This design was run with a modified .lib file in place of the original IHP SG13G2 PDK's. Gate delays, capacitances and power were changed (see the excerpt below), so these are not the results of the original IHP SG13G2. The PDK's .lef, .gds and wire RC files are unchanged.

[src/rtl/glb_bank_rdrq_arbiter.sv]
// Read-request arbiter for one global-buffer bank: processor-first priority, round-robin
// among the remaining ports, and a tag pipeline that routes bank read data back to the requester.
// Optional starvation guard for ports 1..NUM_REQ-1 is enabled with `define GLB_RDRQ_STARVE_GUARD_EN.
module glb_bank_rdrq_arbiter #(
    parameter int NUM_REQ      = 4,
    parameter int ADDR_WIDTH   = 17,
    parameter int DATA_WIDTH   = 64,
    parameter int RD_LATENCY   = 3,
    parameter int STARVE_LIMIT = 15
) (
    input  logic                          clk,
    input  logic                          reset,
    input  logic [NUM_REQ-1:0]            req_valid,
    input  logic [NUM_REQ*ADDR_WIDTH-1:0] req_addr,
    output logic [NUM_REQ-1:0]            req_ready,
    output logic                          bank_rd_en,
    output logic [ADDR_WIDTH-1:0]         bank_rd_addr,
    input  logic [DATA_WIDTH-1:0]         bank_rd_data,
    output logic [NUM_REQ-1:0]            rsp_valid,
    output logic [DATA_WIDTH-1:0]         rsp_data
);

    localparam int IDXW = (NUM_REQ > 1) ? $clog2(NUM_REQ) : 1;

    logic                  grant_found;
    logic [IDXW-1:0]       grant_idx;
    logic                  handshake;
    logic [ADDR_WIDTH-1:0] grant_addr;
    logic [IDXW-1:0]       rr_ptr_q, rr_ptr_d;
    logic                  bank_rd_en_q;
    logic [ADDR_WIDTH-1:0] bank_rd_addr_q;
    logic [IDXW-1:0]       rd_idx_q;
    logic [RD_LATENCY-1:0] tag_vld_q;
    logic [IDXW-1:0]       tag_idx_q [RD_LATENCY];

`ifdef GLB_RDRQ_STARVE_GUARD_EN
    localparam logic [3:0] STARVE_LIM = 4'(STARVE_LIMIT);
    logic [3:0] wait_cnt_q [1:NUM_REQ-1];
`endif

    // Starved ports first, then the processor, then a round-robin sweep starting after rr_ptr.
    always_comb begin
        grant_found = 1'b0;
        grant_idx   = '0;
`ifdef GLB_RDRQ_STARVE_GUARD_EN
        for (int i = 1; i < NUM_REQ; i++) begin
            if (!grant_found && req_valid[i] && wait_cnt_q[i] == STARVE_LIM) begin
                grant_found = 1'b1;
                grant_idx   = IDXW'(i);
            end
        end
`endif
        if (!grant_found && req_valid[0]) begin
            grant_found = 1'b1;
            grant_idx   = '0;
        end
        for (int i = 1; i < NUM_REQ; i++) begin
            if (!grant_found && req_valid[i] && i > int'(rr_ptr_q)) begin
                grant_found = 1'b1;
                grant_idx   = IDXW'(i);
            end
        end
        for (int i = 1; i < NUM_REQ; i++) begin
            if (!grant_found && req_valid[i] && i <= int'(rr_ptr_q)) begin
                grant_found = 1'b1;
                grant_idx   = IDXW'(i);
            end
        end
    end

    assign req_ready  = (grant_found && !reset) ? (NUM_REQ'(1) << grant_idx) : '0;
    assign handshake  = |req_ready;
    assign grant_addr = req_addr[int'(grant_idx)*ADDR_WIDTH +: ADDR_WIDTH];
    assign rr_ptr_d   = (handshake && grant_idx != '0) ? grant_idx : rr_ptr_q;

    always_ff @(posedge clk or posedge reset) begin
        if (reset) begin
            rr_ptr_q       <= IDXW'(NUM_REQ - 1);
            bank_rd_en_q   <= 1'b0;
            bank_rd_addr_q <= '0;
            rd_idx_q       <= '0;
            tag_vld_q      <= '0;
            for (int s = 0; s < RD_LATENCY; s++) tag_idx_q[s] <= '0;
        end else begin
            rr_ptr_q     <= rr_ptr_d;
            bank_rd_en_q <= handshake;
            if (handshake) begin
                bank_rd_addr_q <= grant_addr;
                rd_idx_q       <= grant_idx;
            end
            // Tag stage 0 follows the bank enable, so the last stage lines up with returning data.
            tag_vld_q[0] <= bank_rd_en_q;
            tag_idx_q[0] <= rd_idx_q;
            for (int s = 1; s < RD_LATENCY; s++) begin
                tag_vld_q[s] <= tag_vld_q[s-1];
                tag_idx_q[s] <= tag_idx_q[s-1];
            end
        end
    end

`ifdef GLB_RDRQ_STARVE_GUARD_EN
    always_ff @(posedge clk or posedge reset) begin
        if (reset) begin
            for (int i = 1; i < NUM_REQ; i++) wait_cnt_q[i] <= '0;
        end else begin
            for (int i = 1; i < NUM_REQ; i++) begin
                if (!req_valid[i] || req_ready[i]) begin
                    wait_cnt_q[i] <= '0;
                end else if (wait_cnt_q[i] < STARVE_LIM) begin
                    wait_cnt_q[i] <= wait_cnt_q[i] + 4'd1;
                end
            end
        end
    end
`endif

    assign bank_rd_en   = bank_rd_en_q;
    assign bank_rd_addr = bank_rd_addr_q;
    assign rsp_valid    = tag_vld_q[RD_LATENCY-1] ? (NUM_REQ'(1) << tag_idx_q[RD_LATENCY-1]) : '0;
    // Data is not qualified by rsp_valid; it is only forced low while reset is held.
    assign rsp_data     = reset ? '0 : bank_rd_data;

endmodule
[config.mk]
export PLATFORM = ihp-sg13g2
export DESIGN_NAME = glb_bank_rdrq_arbiter
export DESIGN_NICKNAME = d
export VERILOG_FILES = /design/src/rtl/glb_bank_rdrq_arbiter.sv
export SDC_FILE = /design/constraint.sdc
export NUM_CORES = 1
export LEC_CHECK = 0
export BUFFER_PORTS_ARGS = -buffer_cell sg13g2_buf_2
export CAP_MARGIN = 40
export CORE_MARGIN = 25
export CORE_UTILIZATION = 30
export DETAILED_ROUTE_END_ITERATION = 12
export LIB_FILES = /design/modified/sg13g2_stdcell_typ_1p20V_25C.lib
export PLACE_DENSITY = 0.66
export SKIP_LAST_GASP = 1
export SYNTH_ARGS = -nofsm -noshare
export SYNTH_HDL_FRONTEND = slang
export SYNTH_SLANG_ARGS = --single-unit
[constraint.sdc]
create_clock -name clk -period 2.3 [get_ports clk]
set_input_delay 0.115 -clock clk [delete_from_list [all_inputs] [get_ports clk]]
set_output_delay 0.115 -clock clk [all_outputs]
set_load 0.01 [all_outputs]
[ihp-sg13g2_excerpts/config.mk]
# From ihp-sg13g2/config.mk (excerpt)
# The design's config.mk overrides what is set with ?=.
export DONT_USE_CELLS += \
sg13g2_lgcp_1 \
sg13g2_sighold \
sg13g2_slgcp_1 \
sg13g2_dfrbp_2
export IO_PLACER_V ?= Metal2
export IO_PLACER_H ?= Metal3
export CORE_MARGIN ?= 17.5
export PLACE_DENSITY ?= 0.65
export MIN_ROUTING_LAYER    ?= Metal2
export MAX_ROUTING_LAYER    ?= Metal5
[ihp-sg13g2_excerpts/tech.lef]
# From ihp-sg13g2/lef/sg13g2_tech.lef (excerpt)
LAYER Metal1
  TYPE ROUTING ;
  DIRECTION HORIZONTAL ;
  PITCH 0.42 ;
  WIDTH 0.16 ;
END Metal1
LAYER Metal2
  TYPE ROUTING ;
  DIRECTION VERTICAL ;
  PITCH 0.48 ;
  WIDTH 0.20 ;
END Metal2
LAYER Metal3
  TYPE ROUTING ;
  DIRECTION HORIZONTAL ;
  PITCH 0.42 ;
  WIDTH 0.20 ;
END Metal3
LAYER Metal4
  TYPE ROUTING ;
  DIRECTION VERTICAL ;
  PITCH 0.48 ;
  WIDTH 0.20 ;
END Metal4
LAYER Metal5
  TYPE ROUTING ;
  DIRECTION HORIZONTAL ;
  PITCH 0.42 ;
  WIDTH 0.20 ;
END Metal5
# From ihp-sg13g2/lef/sg13g2_stdcell.lef (excerpt)
SITE CoreSite
  CLASS CORE ;
  SIZE 0.48 BY 3.78 ;
END CoreSite
[ihp-sg13g2_excerpts/setRC.tcl]
# From ihp-sg13g2/setRC.tcl (excerpt)
# kohm/um and pF/um, for estimates until the routed wires are extracted.
set_layer_rc -layer Metal2 -resistance 2.53519E-03 -capacitance 1.69121E-04
set_layer_rc -layer Metal3 -resistance 1.54329E-03 -capacitance 1.82832E-04
set_layer_rc -layer Metal4 -resistance 6.31424E-04 -capacitance 1.66454E-04
set_layer_rc -layer Metal5 -resistance 6.84051E-04 -capacitance 8.57431E-05
set_wire_rc -signal -resistance 2.07259E-03 -capacitance 1.73072E-04
set_wire_rc -clock -resistance 2.48603E-03 -capacitance 1.44812E-04
[ihp-sg13g2_excerpts/modified/cells.lib]
/* Modified .lib (not the original IHP SG13G2 values) */
/* An excerpt, not the whole library; the values are the modified ones that the flow read. It holds,
   for a selection of cell families, the type with the most instances after synthesis of the first
   run. It also covers part of the worst setup path after synthesis of the first run. Some of that
   path's arcs have their delay table, with only the index points near the path's slews and loads.
   Where several tables fit an arc's edges, the slowest sets its delay; tables that set no delay on
   this path are left out. Further tables are examples, with their first few index points only.
   Other cells, attributes and tables are omitted. */
/* /design/modified/sg13g2_stdcell_typ_1p20V_25C.lib (modified) */
library (sg13g2_stdcell_typ_1p20V_25C) {
  delay_model : table_lookup;
  capacitive_load_unit (1,pf);
  leakage_power_unit : "1pW";
  time_unit : "1ns";
  voltage_unit : "1V";
  nom_voltage : 1.2;
  power_lut_template (POWER_7x7ds1) {
    variable_1 : input_transition_time;
    variable_2 : total_output_net_capacitance;
  }
  lu_table_template (TIMING_DELAY_7x7ds1) {
    variable_1 : input_net_transition;
    variable_2 : total_output_net_capacitance;
  }
  power_lut_template (passive_POWER_7x1ds1) {
    variable_1 : input_transition_time;
  }
  cell (sg13g2_a21oi_2) {
    area : 14.5152;
    pin (Y) {
      direction : "output";
      function : "!((A1*A2)+B1)";
      timing () {
        related_pin : "A2";
        timing_sense : negative_unate;
        timing_type : combinational;
        cell_fall (TIMING_DELAY_7x7ds1) {
          index_1 ("0.0186, 0.0966");
          index_2 ("0.001, 0.0468, 0.078");
          values ( \
            "0.0399106, 0.135166, 0.198024", \
            "0.0673265, 0.171806, 0.235162" \
          );
        }
      }
    }
    pin (A1) {
      direction : "input";
      capacitance : 0.00563865;
      rise_capacitance : 0.00558537;
      fall_capacitance : 0.00569192;
    }
    pin (A2) {
      direction : "input";
      capacitance : 0.00589787;
      rise_capacitance : 0.00598622;
      fall_capacitance : 0.00580952;
    }
    pin (B1) {
      direction : "input";
      capacitance : 0.00547091;
      rise_capacitance : 0.0056082;
      fall_capacitance : 0.0053336;
    }
  }
  cell (sg13g2_a221oi_1) {
    area : 14.5152;
    pin (Y) {
      direction : "output";
      function : "!((A1*A2)+(B1*B2)+C1)";
      timing () {
        related_pin : "B1";
        timing_sense : negative_unate;
        timing_type : combinational;
        when : "(A1 * !A2 * B2 * !C1)";
        cell_rise (TIMING_DELAY_7x7ds1) {
          index_1 ("0.0186, 0.0966, 0.174");
          index_2 ("0.001, 0.0234, 0.039");
          values ( \
            "0.0935269, 0.290307, 0.425111", \
            "0.119663, 0.319431, 0.45482", \
            "0.138754, 0.344879, 0.480608" \
          );
        }
      }
    }
    pin (A1) {
      direction : "input";
      capacitance : 0.00287755;
      rise_capacitance : 0.00285301;
      fall_capacitance : 0.00290209;
    }
    pin (A2) {
      direction : "input";
      capacitance : 0.0029124;
      rise_capacitance : 0.00295924;
      fall_capacitance : 0.00286556;
    }
    pin (B1) {
      direction : "input";
      capacitance : 0.00283679;
      rise_capacitance : 0.00282872;
      fall_capacitance : 0.00284486;
    }
    pin (B2) {
      direction : "input";
      capacitance : 0.00292997;
      rise_capacitance : 0.00299269;
      fall_capacitance : 0.00286726;
    }
    pin (C1) {
      direction : "input";
      capacitance : 0.00277022;
      rise_capacitance : 0.00284537;
      fall_capacitance : 0.00269508;
    }
  }
  cell (sg13g2_a22oi_1) {
    area : 10.8486;
    cell_leakage_power : 231.905;
    pin (Y) {
      direction : "output";
      function : "!((A1*A2)+(B1*B2))";
    }
    pin (A1) {
      direction : "input";
      capacitance : 0.0030105;
      rise_capacitance : 0.00298815;
      fall_capacitance : 0.00303285;
    }
    pin (A2) {
      direction : "input";
      capacitance : 0.00300282;
      rise_capacitance : 0.00305265;
      fall_capacitance : 0.002953;
    }
    pin (B1) {
      direction : "input";
      capacitance : 0.00294673;
      rise_capacitance : 0.0030798;
      fall_capacitance : 0.00281368;
    }
    pin (B2) {
      direction : "input";
      capacitance : 0.00292493;
      rise_capacitance : 0.00298643;
      fall_capacitance : 0.00286344;
    }
  }
  cell (sg13g2_and2_1) {
    area : 9.072;
    cell_leakage_power : 196.782;
    pin (X) {
      direction : "output";
      function : "(A*B)";
      timing () {
        related_pin : "A";
        timing_sense : positive_unate;
        timing_type : combinational;
        cell_rise (TIMING_DELAY_7x7ds1) {
          index_1 ("0.0186, 0.0966, 0.174");
          index_2 ("0.001, 0.0234, 0.039");
          values ( \
            "0.0596677, 0.121574, 0.160907", \
            "0.0886385, 0.151421, 0.190685", \
            "0.10765, 0.171176, 0.210643" \
          );
        }
      }
    }
    pin (A) {
      direction : "input";
      capacitance : 0.00277139;
      rise_capacitance : 0.00277336;
      fall_capacitance : 0.00276941;
    }
    pin (B) {
      direction : "input";
      capacitance : 0.00276437;
      rise_capacitance : 0.00282256;
      fall_capacitance : 0.00270619;
    }
  }
  cell (sg13g2_buf_2) {
    area : 9.072;
    cell_leakage_power : 341.305;
    pin (X) {
      direction : "output";
      function : "A";
    }
    pin (A) {
      direction : "input";
      capacitance : 0.00254068;
      rise_capacitance : 0.00258311;
      fall_capacitance : 0.00249825;
    }
  }
  cell (sg13g2_buf_8) {
    area : 23.5872;
    pin (X) {
      direction : "output";
      function : "A";
      timing () {
        related_pin : "A";
        timing_sense : positive_unate;
        timing_type : combinational;
        cell_fall (TIMING_DELAY_7x7ds1) {
          index_1 ("0.0186, 0.0966, 0.174, 0.3294");
          index_2 ("0.001, 0.1872");
          values ( \
            "0.0554759, 0.113154", \
            "0.0881742, 0.146917", \
            "0.109945, 0.170592", \
            "0.141393, 0.206342" \
          );
        }
      }
    }
    pin (A) {
      direction : "input";
      capacitance : 0.00830881;
      rise_capacitance : 0.00844758;
      fall_capacitance : 0.00817004;
    }
  }
  cell (sg13g2_dfrbpq_1) {
    area : 48.9888;
    cell_leakage_power : 719.828;
    pin (Q) {
      direction : "output";
      function : "IQ";
      timing () {
        related_pin : "CLK";
        timing_sense : non_unate;
        timing_type : rising_edge;
        cell_rise (TIMING_DELAY_7x7ds1) {
          index_1 ("0.0186, 0.0966, 0.174");
          index_2 ("0.001, 0.0234");
          values ( \
            "0.151623, 0.214909", \
            "0.188067, 0.251911", \
            "0.212965, 0.276693" \
          );
        }
      }
    }
    pin (CLK) {
      direction : "input";
      capacitance : 0.00329592;
      rise_capacitance : 0.00353353;
      fall_capacitance : 0.00301871;
      internal_power () {
        rise_power (passive_POWER_7x1ds1) {
          index_1 ("0.0186, 0.0966, 0.174");
          values ( \
            "0.00806416, 0.00778216, 0.00780144" \
          );
        }
      }
    }
    pin (D) {
      direction : "input";
      capacitance : 0.00168935;
      rise_capacitance : 0.00167734;
      fall_capacitance : 0.00170137;
    }
    pin (RESET_B) {
      direction : "input";
      capacitance : 0.00605313;
      rise_capacitance : 0.00606494;
      fall_capacitance : 0.00604327;
    }
    ff (IQ,IQN) {
      clear : "RESET_B'";
      clocked_on : "CLK";
      next_state : "D";
    }
  }
  cell (sg13g2_inv_1) {
    area : 5.4432;
    cell_leakage_power : 78.124;
    pin (Y) {
      direction : "output";
      function : "!(A)";
      timing () {
        related_pin : "A";
        timing_sense : negative_unate;
        timing_type : combinational;
        cell_rise (TIMING_DELAY_7x7ds1) {
          index_1 ("0.0186, 0.0966, 0.174");
          index_2 ("0.001, 0.0234");
          values ( \
            "0.0164518, 0.0679175", \
            "0.0318667, 0.101903", \
            "0.0395674, 0.128824" \
          );
        }
      }
    }
    pin (A) {
      direction : "input";
      capacitance : 0.0031542;
      rise_capacitance : 0.00321112;
      fall_capacitance : 0.00309728;
    }
  }
  cell (sg13g2_nand3_1) {
    area : 9.072;
    cell_leakage_power : 120.315;
    pin (Y) {
      direction : "output";
      function : "!(A*B*C)";
      timing () {
        related_pin : "B";
        timing_sense : negative_unate;
        timing_type : combinational;
        cell_fall (TIMING_DELAY_7x7ds1) {
          index_1 ("0.0966, 0.174, 0.3294");
          index_2 ("0.001, 0.0234");
          values ( \
            "0.0452015, 0.127147", \
            "0.054969, 0.145128", \
            "0.0681389, 0.17586" \
          );
        }
      }
      internal_power () {
        related_pin : "C";
        rise_power (POWER_7x7ds1) {
          index_1 ("0.0186, 0.0966, 0.174");
          index_2 ("0.001, 0.0234");
          values ( \
            "0.00181613, 0.00182533", \
            "0.00165218, 0.00174294", \
            "0.00169843, 0.00169939" \
          );
        }
      }
    }
    pin (A) {
      direction : "input";
      capacitance : 0.00296616;
      rise_capacitance : 0.00300321;
      fall_capacitance : 0.00292911;
    }
    pin (B) {
      direction : "input";
      capacitance : 0.00309977;
      rise_capacitance : 0.00320836;
      fall_capacitance : 0.00299119;
    }
    pin (C) {
      direction : "input";
      capacitance : 0.00306855;
      rise_capacitance : 0.00319326;
      fall_capacitance : 0.00294383;
    }
  }
  cell (sg13g2_nor2b_1) {
    area : 9.072;
    cell_leakage_power : 298.291;
    pin (Y) {
      direction : "output";
      function : "!(A+!B_N)";
      timing () {
        related_pin : "A";
        timing_sense : negative_unate;
        timing_type : combinational;
        cell_rise (TIMING_DELAY_7x7ds1) {
          index_1 ("0.0186, 0.0966, 0.174");
          index_2 ("0.001, 0.0234");
          values ( \
            "0.0367349, 0.174812", \
            "0.0605843, 0.211494", \
            "0.073441, 0.246274" \
          );
        }
      }
      internal_power () {
        related_pin : "B_N";
        rise_power (POWER_7x7ds1) {
          index_1 ("0.0186, 0.0966");
          index_2 ("0.001, 0.0234");
          values ( \
            "0.00318706, 0.00330924", \
            "0.00311429, 0.00327067" \
          );
        }
      }
    }
    pin (A) {
      direction : "input";
      capacitance : 0.00257266;
      rise_capacitance : 0.00263769;
      fall_capacitance : 0.00250763;
    }
    pin (B_N) {
      direction : "input";
      capacitance : 0.00199402;
      rise_capacitance : 0.00202059;
      fall_capacitance : 0.00196745;
    }
  }
  cell (sg13g2_o21ai_1) {
    area : 9.072;
    cell_leakage_power : 306.469;
    pin (Y) {
      direction : "output";
      function : "!((A1+A2)*B1)";
      timing () {
        related_pin : "A1";
        timing_sense : negative_unate;
        timing_type : combinational;
        cell_rise (TIMING_DELAY_7x7ds1) {
          index_1 ("0.0186, 0.0966, 0.174");
          index_2 ("0.001, 0.0234, 0.039");
          values ( \
            "0.0407733, 0.136412, 0.2019", \
            "0.0581625, 0.15618, 0.22184", \
            "0.0694692, 0.173097, 0.238997" \
          );
        }
      }
    }
    pin (A1) {
      direction : "input";
      capacitance : 0.00279839;
      rise_capacitance : 0.00287527;
      fall_capacitance : 0.0027215;
    }
    pin (A2) {
      direction : "input";
      capacitance : 0.0027727;
      rise_capacitance : 0.00292786;
      fall_capacitance : 0.00261754;
    }
    pin (B1) {
      direction : "input";
      capacitance : 0.00266399;
      rise_capacitance : 0.00273868;
      fall_capacitance : 0.0025893;
    }
  }
  cell (sg13g2_or2_1) {
    area : 9.072;
    cell_leakage_power : 210.258;
    pin (X) {
      direction : "output";
      function : "(A+B)";
      timing () {
        related_pin : "A";
        timing_sense : positive_unate;
        timing_type : combinational;
        cell_rise (TIMING_DELAY_7x7ds1) {
          index_1 ("0.0186, 0.0966");
          index_2 ("0.001, 0.0234, 0.039");
          values ( \
            "0.0394567, 0.0856387, 0.116042", \
            "0.0654713, 0.11202, 0.14246" \
          );
        }
      }
    }
    pin (A) {
      direction : "input";
      capacitance : 0.00214781;
      rise_capacitance : 0.00213959;
      fall_capacitance : 0.00215603;
    }
    pin (B) {
      direction : "input";
      capacitance : 0.00199849;
      rise_capacitance : 0.0020436;
      fall_capacitance : 0.00195338;
    }
  }
}
(results with the modified .lib)
**Word level (Yosys, flattened, before mapping)**

Index checks and enable logic that the tools add are counted.

- $mul: 1
- Multiplexer cells: 16
- Magnitude comparators: 6
- Shifts and indexed selects: 3
- Reductions and logical operators: 23

Operators by type and width:

| cell | count |
|---|---|
| 68-bit by 8-bit variable part select with 17-bit output | 1 |
| 64-bit 2-to-1 mux | 1 |
| 1-bit logical AND | 14 |
| 2-bit 2-to-1 mux | 5 |
| 1-bit 2-to-1 mux | 8 |
| 4-bit 2-to-1 mux | 2 |
| 1-bit by 2-bit left shift with 4-bit output, first input constant | 2 |
| 1-bit logical NOT | 7 |
| 2-bit by 5-bit multiplier with 7-bit output, second input constant | 1 |
| 2-bit greater-than comparator, first input constant | 2 |
| 2-bit <= comparator, first input constant | 2 |
| 4-bit OR reduction | 1 |
| 1-bit by 2-bit greater-than comparator with 1-bit output, first input constant | 1 |
| 1-bit by 2-bit <= comparator with 1-bit output, first input constant | 1 |
| 2-bit nonzero test | 1 |

- Input bits: 138
- Output and inout port bits: 90
- Register bits: 31

**Longest topological paths before layout**

Gate-level depths: netlist of the first run.

- Word-level depth: 29
- Mapped depth: 7

**Worst setup path before layout of the first run**

OpenSTA, ideal clock, no wires.

- Path type: reg2reg
- Start: reg rr_ptr_q[0]
- End: reg bank_rd_addr_q[0], in the netlist bank_rd_addr[0]
- Path slack: 1448 ps
- Cell stages (with the launch flop): 7
- Buffers on the path: 1
- Period minus slack after synthesis: 852 ps
- Data required time: 2183 ps
- Arrival: 735 ps
- Path through: dfrbpq_1 > nand2b_1 > a21o_1 > a21oi_2 > buf_8 > a221oi_1 > nand3_1

- Word-level cells in the longest chain between the ends: 26

RTL lines:

| item | line | source |
|---|---|---|
| start, declared | 29 | `logic [IDXW-1:0] rr_ptr_q, rr_ptr_d;` |
| start signal, assigned | 78 | `rr_ptr_q <= IDXW'(NUM_REQ - 1);` |
| start signal, assigned | 85 | `rr_ptr_q <= rr_ptr_d;` |
| 1-bit by 2-bit greater-than comparator with 1-bit output | 58 | `if (!grant_found && req_valid[i] && i > int'(rr_ptr_q)) begin` |
| 1-bit logical AND | 58 |  |
| 1-bit 2-to-1 mux | 58 |  |
| 1-bit logical NOT | 58 |  |
| 1-bit logical AND (2 in a row) | 58 |  |
| 1-bit 2-to-1 mux | 58 |  |
| 1-bit logical NOT | 58 |  |
| 1-bit logical AND (2 in a row) | 58 |  |
| (+8 left out) | - |  |
| 1-bit 2-to-1 mux | 64 | `if (!grant_found && req_valid[i] && i <= int'(rr_ptr_q)) begin` |
| 1-bit logical NOT | 64 |  |
| 1-bit logical AND (2 in a row) | 64 |  |
| 2-bit 2-to-1 mux or 1-bit 2-to-1 mux (tied branches) | 64 |  |
| 1-bit by 2-bit left shift with 4-bit output or 1-bit logical AND (tied branches) | 71 | `assign req_ready = (grant_found && !reset) ? (NUM_REQ'(1) << grant_idx) : '0;` |
| 4-bit 2-to-1 mux (*) | 71 |  |
| named net req_ready[3] | 15 | `output logic [NUM_REQ-1:0] req_ready,` |
| 4-bit OR reduction (*) | 72 | `assign handshake = \|req_ready;` |
| end signal, assigned | 88 | `bank_rd_addr_q <= grant_addr;` |
| end, declared | 31 | `logic [ADDR_WIDTH-1:0] bank_rd_addr_q;` |

The timed path passes the listed nets; every way through them passes the cells marked *.
A chain may end at the register's enable or synchronous reset.

**Worst setup path in the final report of the first run**

- Start: reg rr_ptr_q[0]
- End: out req_ready[1]

- Word-level cells in the longest chain between the ends: 25

RTL lines:

| item | line |
|---|---|
| 1-bit by 2-bit greater-than comparator with 1-bit output | 58 |
| 1-bit logical AND | 58 |
| 1-bit 2-to-1 mux | 58 |
| 1-bit logical NOT | 58 |
| 1-bit logical AND (2 in a row) | 58 |
| 1-bit 2-to-1 mux | 58 |
| 1-bit logical NOT | 58 |
| 1-bit logical AND (2 in a row) | 58 |
| (+5 left out) | - |
| 1-bit logical NOT | 64 |
| 1-bit logical AND (2 in a row) | 64 |
| 1-bit 2-to-1 mux | 64 |
| 1-bit logical NOT | 64 |
| 1-bit logical AND (2 in a row) | 64 |
| 2-bit 2-to-1 mux or 1-bit 2-to-1 mux (tied branches) | 64 |
| 1-bit by 2-bit left shift with 4-bit output or 1-bit logical AND (tied branches) | 71 |
| 4-bit 2-to-1 mux (*) | 71 |
| end, declared | 15 |

Mark *: on every way between the ends. The rest lies on a longest branch, timed or not.

**Cells and area after synthesis of the first run, for the excerpt's cell types**

Instances and area:

| cell type | count | total area (um2) |
|---|---|---|
| nor2b_1 | 69 | 626.0 |
| nand3_1 | 35 | 317.5 |
| dfrbpq_1 | 31 | 1518.7 |
| inv_1 | 19 | 103.4 |
| a22oi_1 | 17 | 184.4 |
| a221oi_1 | 16 | 232.2 |
| buf_2 | 7 | 63.5 |
| o21ai_1 | 4 | 36.3 |
| buf_8 | 2 | 47.2 |
| and2_1 | 2 | 18.1 |
| a21oi_2 | 1 | 14.5 |
| or2_1 | 1 | 9.1 |
| other types (12) | 55 | 480.8 |
| total | 259 | 3651.7 |

**Cell delays on the worst setup path before layout of the first run**

OpenSTA, ideal clock, no wires.

- Path type: reg2reg
- Clock arrival at the launching flip-flop: 0.0000 ns

Arc by arc:

| cell type | timing arc | edge in and out | slew at the input (ns) | fanout | output load (pF) | cell delay (ns) |
|---|---|---|---|---|---|---|
| dfrbpq_1 | CLK to Q | rise to rise | 0.0000 | 8 | 0.0231 | 0.2053 |
| nand2b_1 | A_N to Y | rise to rise | 0.0990 | 1 | 0.0028 | 0.0520 |
| a21o_1 | A2 to X | rise to rise | 0.0211 | 1 | 0.0060 | 0.0994 |
| a21oi_2 | A2 to Y | rise to fall | 0.0390 | 9 | 0.0309 | 0.1109 |
| buf_8 | A to X | fall to fall | 0.1052 | 10 | 0.0357 | 0.1016 |
| a221oi_1 | B1 to Y | fall to rise | 0.0279 | 1 | 0.0032 | 0.1161 |
| nand3_1 | B to Y | rise to fall | 0.1074 | 1 | 0.0017 | 0.0492 |

- Arrival: 0.7345 ns
- Data required time: 2.1828 ns
- Path slack: 1.4483 ns

(results with the modified .lib)
==> results_dict.tcl, run 1 <==
set metrics [dict create \
    peakVddDrop_mv 2.156 \
    synth_compound_area_frac 0.1484 \
    insertedDiodeCount 0 \
    cts.sinks 31 \
    setup_violations 0 \
    synth_seq_cells 31 \
    drtAntennaViolNets 0 \
    die_h_um 160.3 \
    cp.arrival_ns 1.05 \
    grt_max_degree 9 \
    fillers 756 \
    grt_usage 0.08336 \
    clock_path_buffers 2 \
    drtIter0Drc 119 \
    first_global_vias 2810 \
    postCtsSetupBuffers 0 \
    cts-htree-levels 3 \
    rows 28 \
    power.internal_mw 0.9217 \
    grt_pass1_wl_mm 22.95 \
    vias_per_cell 5.283 \
    power.density_nw_per_um2 220.9 \
    remaining_drc_errors 0 \
    tritoncts "built" \
    final_core_util 0.5061 \
    rsz0062_at_grt "no" \
    antenna_found_initial 0 \
    synth_comb_area_leader "simple AND/OR/NAND/NOR gates" \
    cts-root-buf "buf_4" \
    ios 228 \
    synth.top_cells.by_area "dfrbpq_1 42%, nor2b_1 17%, nand3_1 8.7%, a221oi_1 6.4%, a22oi_1 5.1%" \
    cp-end-kind "output pin" \
    synthMuxAreaShare 0 \
    dieArea_um2 25710 \
    vias 2673 \
    die_x_um 160.3 \
    max_freq_ghz 0.8592 \
    synth_cell_type_count 24 \
    drv_cap 0 \
    final_cell_mix "227 x buf_2, 69 x nor2b_1, 35 x nand3_1" \
    finalCritPeriodShare 0.5060 \
    crit_required_ns 2.18 \
    cts_resized 0 \
    hp-class "in -> reg" \
    fp.coreArea_um2 11580 \
    drv_fanout 0 \
    post_synth.cell_area_avg_um2 14.10 \
    avgRoutedWirePerCell_um 32.75 \
    wl_mm 16.57 \
    nets 645 \
    relSlewSlack 0.9020 \
    yosysWarnings 1 \
    cts_buffers 9 \
    start_util 0.3153 \
    area_delta_synth_final_pct 60.51 \
    syn_area_um2 3652 \
    io_buffers 227 \
    drv_slew 0 \
    synth_top_area_frac 0.4159 \
    synthesis.instances 259 \
    first_pass_iters 4 \
    critPathKind "reg -> out" \
    fin_skew_ns 0.002774 \
    synth-xor-area-share 0 \
    cts_hold_buf 0 \
    clk_latency_ns 0.19 \
    cp-start-kind "flop" \
    min_period_ns 1.164 \
    place_congestion 0.7250 \
    syn-num-nets 397 \
    synth-simple-area-share 0.3513 \
    synth-seq-area-share 0.4159 \
    p_comb_frac 0.283 \
    status "finished clean" \
    holdWs_ns 0.05219 \
    p_leak_nw 872.2 \
    dp.final_hpwl_mm 14.62 \
    worstPathMaxFanout 8 \
    clkTransAtPathRegs_ns 0.04 \
    p_sw_mw 0.3727 \
    netSwitchingFraction 0.2877 \
    gr-total-overflow 0 \
    tap_cells 0 \
    seq_power_share 0.502 \
    final_common_cell "buf_2" \
    layout-drive-gt1-share 0.4763 \
    worst_pin_slew_ns 0.2458 \
    synth_top_area_cell "dfrbpq_1" \
    finalHoldViolCount 0 \
    clockPowerShare 0.215 \
    setup_tns_ns 0 \
]
[Yosys cell counts, drive strengths merged]
cell type and n:
a21oi 5, nor2 7, nand3b 1, nand2b 3, o21ai 4, and3 1, inv 19, buf 19
and2 2, nor2b 69, nand3 35, a21o 3, a22oi 17, nor3 1, nand4 1, or2 1
a221oi 16, nand2 24, dfrbpq 31
[final cells by class]
cell class              instances  area, um2  share of cell area
repair buffers                256       2270              0.3872
flip-flops and latches         31       1519              0.2591
clock buffers                  10      145.2             0.02476
inverters                      19      103.4             0.01764
multi-input cells             190       1825              0.3114
[per-layer routing]
metal   vias up  global-route usage  wire length, um
Metal5        -                   0                0
Metal4        0                   0               57
Metal3       25              0.1557             8842
Metal2     1244              0.1794             7671
Metal1     1404                   -                -
[power by group through the flow]
| stage | logic [mW] | registers [mW] | clock network, mW |
|---|---|---|---|
| after detailed placement | 0.370 | 0.654 | 0 |
| after global placement | 0.363 | 0.654 | 0 |
| after global routing | 0.406 | 0.659 | 0.309 |
| after floorplan | 0.157 | 0.656 | 0 |
| after CTS | 0.370 | 0.650 | 0.283 |
| final | 0.366 | 0.650 | 0.279 |
[worst max-delay path, stage by stage (launching register included)]
cell and delay, ns:
dfrbpq_1 0.25, a21oi_1 0.09, o21ai_1 0.06, nand3b_1 0.12, buf_1 0.17, and2_1 0.11
buf_2 0.07
[path summary, 6_finish.rpt]
kind / start / to / slack, ns / cells after the start
min in group asynchronous: reset / bank_rd_addr[4] / 0.37 / 3
worst min-delay path: req_addr[35] / bank_rd_addr[1] / 0.05 / 3
worst max-delay path: rr_ptr_q[0] / req_ready[1] / 1.14 / 6
worst max register to register: rr_ptr_q[0] / bank_rd_addr[16] / 1.29 / 6
worst min register to register: tag_vld_q[1] / tag_vld_q[2] / 0.19 / 0
max in group asynchronous: reset / bank_rd_addr[11] / 1.45 / 5
[metrics by stage]
step	instance area [um2]	setup WS [ns]	total power, mW	std cells
after floorplan	3652	1.119	0.8134	259
after global placement	5717	1.217	1.017	496
after detailed placement	5717	1.137	1.024	496
after CTS	5862	1.122	1.304	506
after global routing	5862	1.022	1.374	506
final	5862	1.136	1.295	506
[cells by family after synthesis]
family                 Yosys count
flip-flops                      31
buffers and inverters           38
AND/OR/NAND/NOR                145
AO/OA/AOI/OAI                   45
[state kept, by name (all words and copies together), names as in the netlist]
register / flops
rr_ptr_q: 2
tag_idx_q: 6
bank_rd_en: 1
tag_vld_q: 3
rd_idx_q: 2
bank_rd_addr: 17
(Power assumes the default switching activity.)
==> inputs of run 2 (changes only) <==
- ABC_AREA: unset -> 1
- PLACE_DENSITY: 0.66 -> unset
- clock period: 2.3 -> 1 ns (I/O delays scaled with it)
(results with the modified .lib)
==> run 2 against run 1 <==
Compared with the run above: synthesized area is 24% higher; power rose to 3.1 times the previous value; combinational power grew to 4.5 times the previous value; clock skew rose by 0.00056 ns; clock power is 120% higher; count of clock-buffer cells in the layout unchanged; sequential power rose to 2.6 times the previous value; die area increased by 16%; critical path depth increased by 3; final cell count is 36% higher.
==> results_dict.tcl, run 2 <==
set metrics [dict create \
    insertedDiodeCount 0 \
    largest_reg_flops 17 \
    worstPathMaxFanout 8 \
    fin_skew_ns 0.003329 \
    fillers 968 \
    ios 228 \
    relSlewSlack 0.9159 \
    fp.coreArea_um2 14810 \
    worst-path-buf-inv 3 \
    rows 32 \
    max_freq_ghz 1.040 \
    final_core_util 0.4619 \
    grt_pass1_wl_mm 23.69 \
    yosysWarnings 1 \
    worst_path_largest_cell_delay_ns 0.19 \
    min_period_ns 0.9612 \
    slowest_stage "dfrbpq_2" \
    tap_cells 0 \
    cp-start-kind "flop" \
    r2r_end "bank_rd_addr[7]" \
    cts_buffers 9 \
    nets 827 \
    final_cell_mix "235 x buf_2, 194 x nand2_1, 97 x inv_1" \
    io_buffers 227 \
    wl_metal4_um 475 \
    worstPathCellList "o21ai_1, nand2b_2, nand4_1, nand2_1, nand2_2, inv_4, nand2_1, inv_1, buf_8" \
    syn_area_um2 4527 \
    first_pass_iters 4 \
    gr-total-overflow 0 \
    synth.top_cells.by_count "194 x nand2_1, 97 x inv_1, 41 x nand3_1" \
    grt_max_degree 9 \
    cp-end-kind "output pin" \
    multiInputGateArea_um2 2141 \
    cts.sinks 31 \
    metal2_length_mm 8.014 \
    status "finished clean" \
    hold_depth 5 \
    synth_seq_cells 31 \
    wl_mm 17.03 \
    placed_area_um2 6581 \
    drtAntennaViolNets 0 \
    cts-htree-levels 3 \
    ys.flop_type "dfrbpq_1" \
    final_area_um2 6838 \
    reg2reg_from "rr_ptr_q[1]" \
    drv_cap 0 \
    post_synth.cell_area_avg_um2 10.63 \
    die_h_um 172.8 \
    setup_tns_ns 0 \
    clkTransAtPathRegs_ns 0.03 \
    rsz0062_at_grt "yes" \
    place_congestion 0.6540 \
    synthesis.instances 426 \
    grt_usage 0.07246 \
    total_power_mw 3.981 \
    area_delta_synth_final_pct 51.06 \
    drv_slew 0 \
    first_global_vias 3105 \
    crit_top_cell "nand2_1" \
    synth_top_area_frac 0.3355 \
    drv_fanout 0 \
    vias 3207 \
    layout-drive-gt1-share 0.3895 \
    seq_area_um2 1522 \
    drtIter0Drc 92 \
    hold_path_end "bank_rd_addr[2]" \
    finalCritPeriodShare 0.9612 \
    worst_pin_slew_ns 0.2110 \
    tritoncts "built" \
    finalHoldViolCount 0 \
    syn-num-nets 564 \
    final_common_cell "buf_2" \
    clock_path_buffers 2 \
    metal3WireLength_mm 8.538 \
    power.density_nw_per_um2 582.1 \
    synth_top_area_cell "dfrbpq_1" \
    rrSetupSlack_ns 0.04 \
    synth.top_cells.by_area "dfrbpq_1 34%, nand2_1 31%, inv_1 12%, nand3_1 8.2%, buf_8 3.6%" \
    vias_per_cell 4.661 \
    yosysMostFrequentCell "nand2_1" \
    remaining_drc_errors 0 \
    synth_cell_type_count 17 \
    critPathKind "reg -> out" \
    antenna_found_initial 0 \
    synth-seq-area-share 0.3355 \
    cp.arrival_ns 0.91 \
    peakVddDrop_mv 7.248 \
    reg2reg_depth 11 \
    setup_violations 0 \
    dp.final_hpwl_mm 15.25 \
    dieArea_um2 29870 \
    die_x_um 172.8 \
    cts_hold_buf 0 \
    clk_latency_ns 0.19 \
    start_util 0.3058 \
    avgRoutedWirePerCell_um 24.75 \
    worstHoldStart "req_addr[2]" \
    cp_top_family "simple AND/OR/NAND/NOR gates" \
    p_leak_nw 1212 \
    cts-root-buf "buf_4" \
    crit_required_ns 0.95 \
    hp-class "in -> reg" \
]
==> run 2: cell types whose count changed after synthesis, sizes merged, moves of 2 or more <==
cell,previous run,this run
nand2,24,201
inv,19,105
nor2b,69,0
a22oi,17,0
nand2b,3,20
a221oi,16,0
nand3,35,41
nor2,7,1
a21oi,5,0
a21o,3,1
and2,2,0
==> run 2: worst max-delay path by stage <==
stage	start	to	cells past startpoint
after floorplan	reset	bank_rd_addr[0]	2
after global placement	rr_ptr_q[1]	bank_rd_addr[16]	11
after detailed placement	rr_ptr_q[1]	bank_rd_addr[12]	11
after CTS	rr_ptr_q[1]	req_ready[1]	11
after global routing	rr_ptr_q[1]	req_ready[1]	9
final	rr_ptr_q[1]	req_ready[1]	9
==> run 2: cell families (layout without fill, tap and decap cells) <==
kind of cell	after synthesis	in the layout	share of synthesized area
compound gates	6	6	0.01283
buf+inv	124	386	0.1924
flops	31	31	0.3355
simple gates	265	265	0.4593
==> run 2: layer usage <==
layer   part of all wire  track usage  vias up
Metal5                 0            0        -
Metal4             0.028     0.002783        0
Metal2              0.47       0.1617     1387
Metal3              0.50       0.1287       57
Metal1                 -            -     1763
==> run 2: power by group <==
group	internal [mW]	total (mW)	switching, mW
Sequential	1.60	1.72	0.120
Clock	0.325	0.627	0.301
Combinational	0.680	1.63	0.950
==> run 2: worst register-to-register path, delay by kind of cell (launching register included) <==
family | cells | stage delay (ns)
AOI/OAI and AO/OA | 1 | 0.08
buffers and inverters | 2 | 0.20
DFF | 1 | 0.19
and+or+nand+nor | 8 | 0.37
==> run 2: layout make-up <==
cell class	instances	share of cell area
Clock buffer	10	0.02123
Timing Repair Buffer	271	0.3558
Sequential cell	31	0.2226
Multi-Input combinational cell	271	0.3131
Inverter	105	0.08729
==> run 2: repair_timing <==
item | in CTS | in global routing
gates resized for setup | 6 | 4
gates cloned | 0 | 0
setup buffers | 1 | 8
setup endpoints to repair | 2 | 4
pin swaps | 0 | 0
==> run 2: stage by stage <==
stage	instances	hold WS, ns	setup WS, ns
after global routing	688	0.009180	-0.04213
after detailed placement	669	0.1794	0.07907
after global placement	669	0.1795	0.1247
after CTS	680	0.02018	0.001369
final	688	0.02592	0.03877
after floorplan	426	0.1459	0.02934
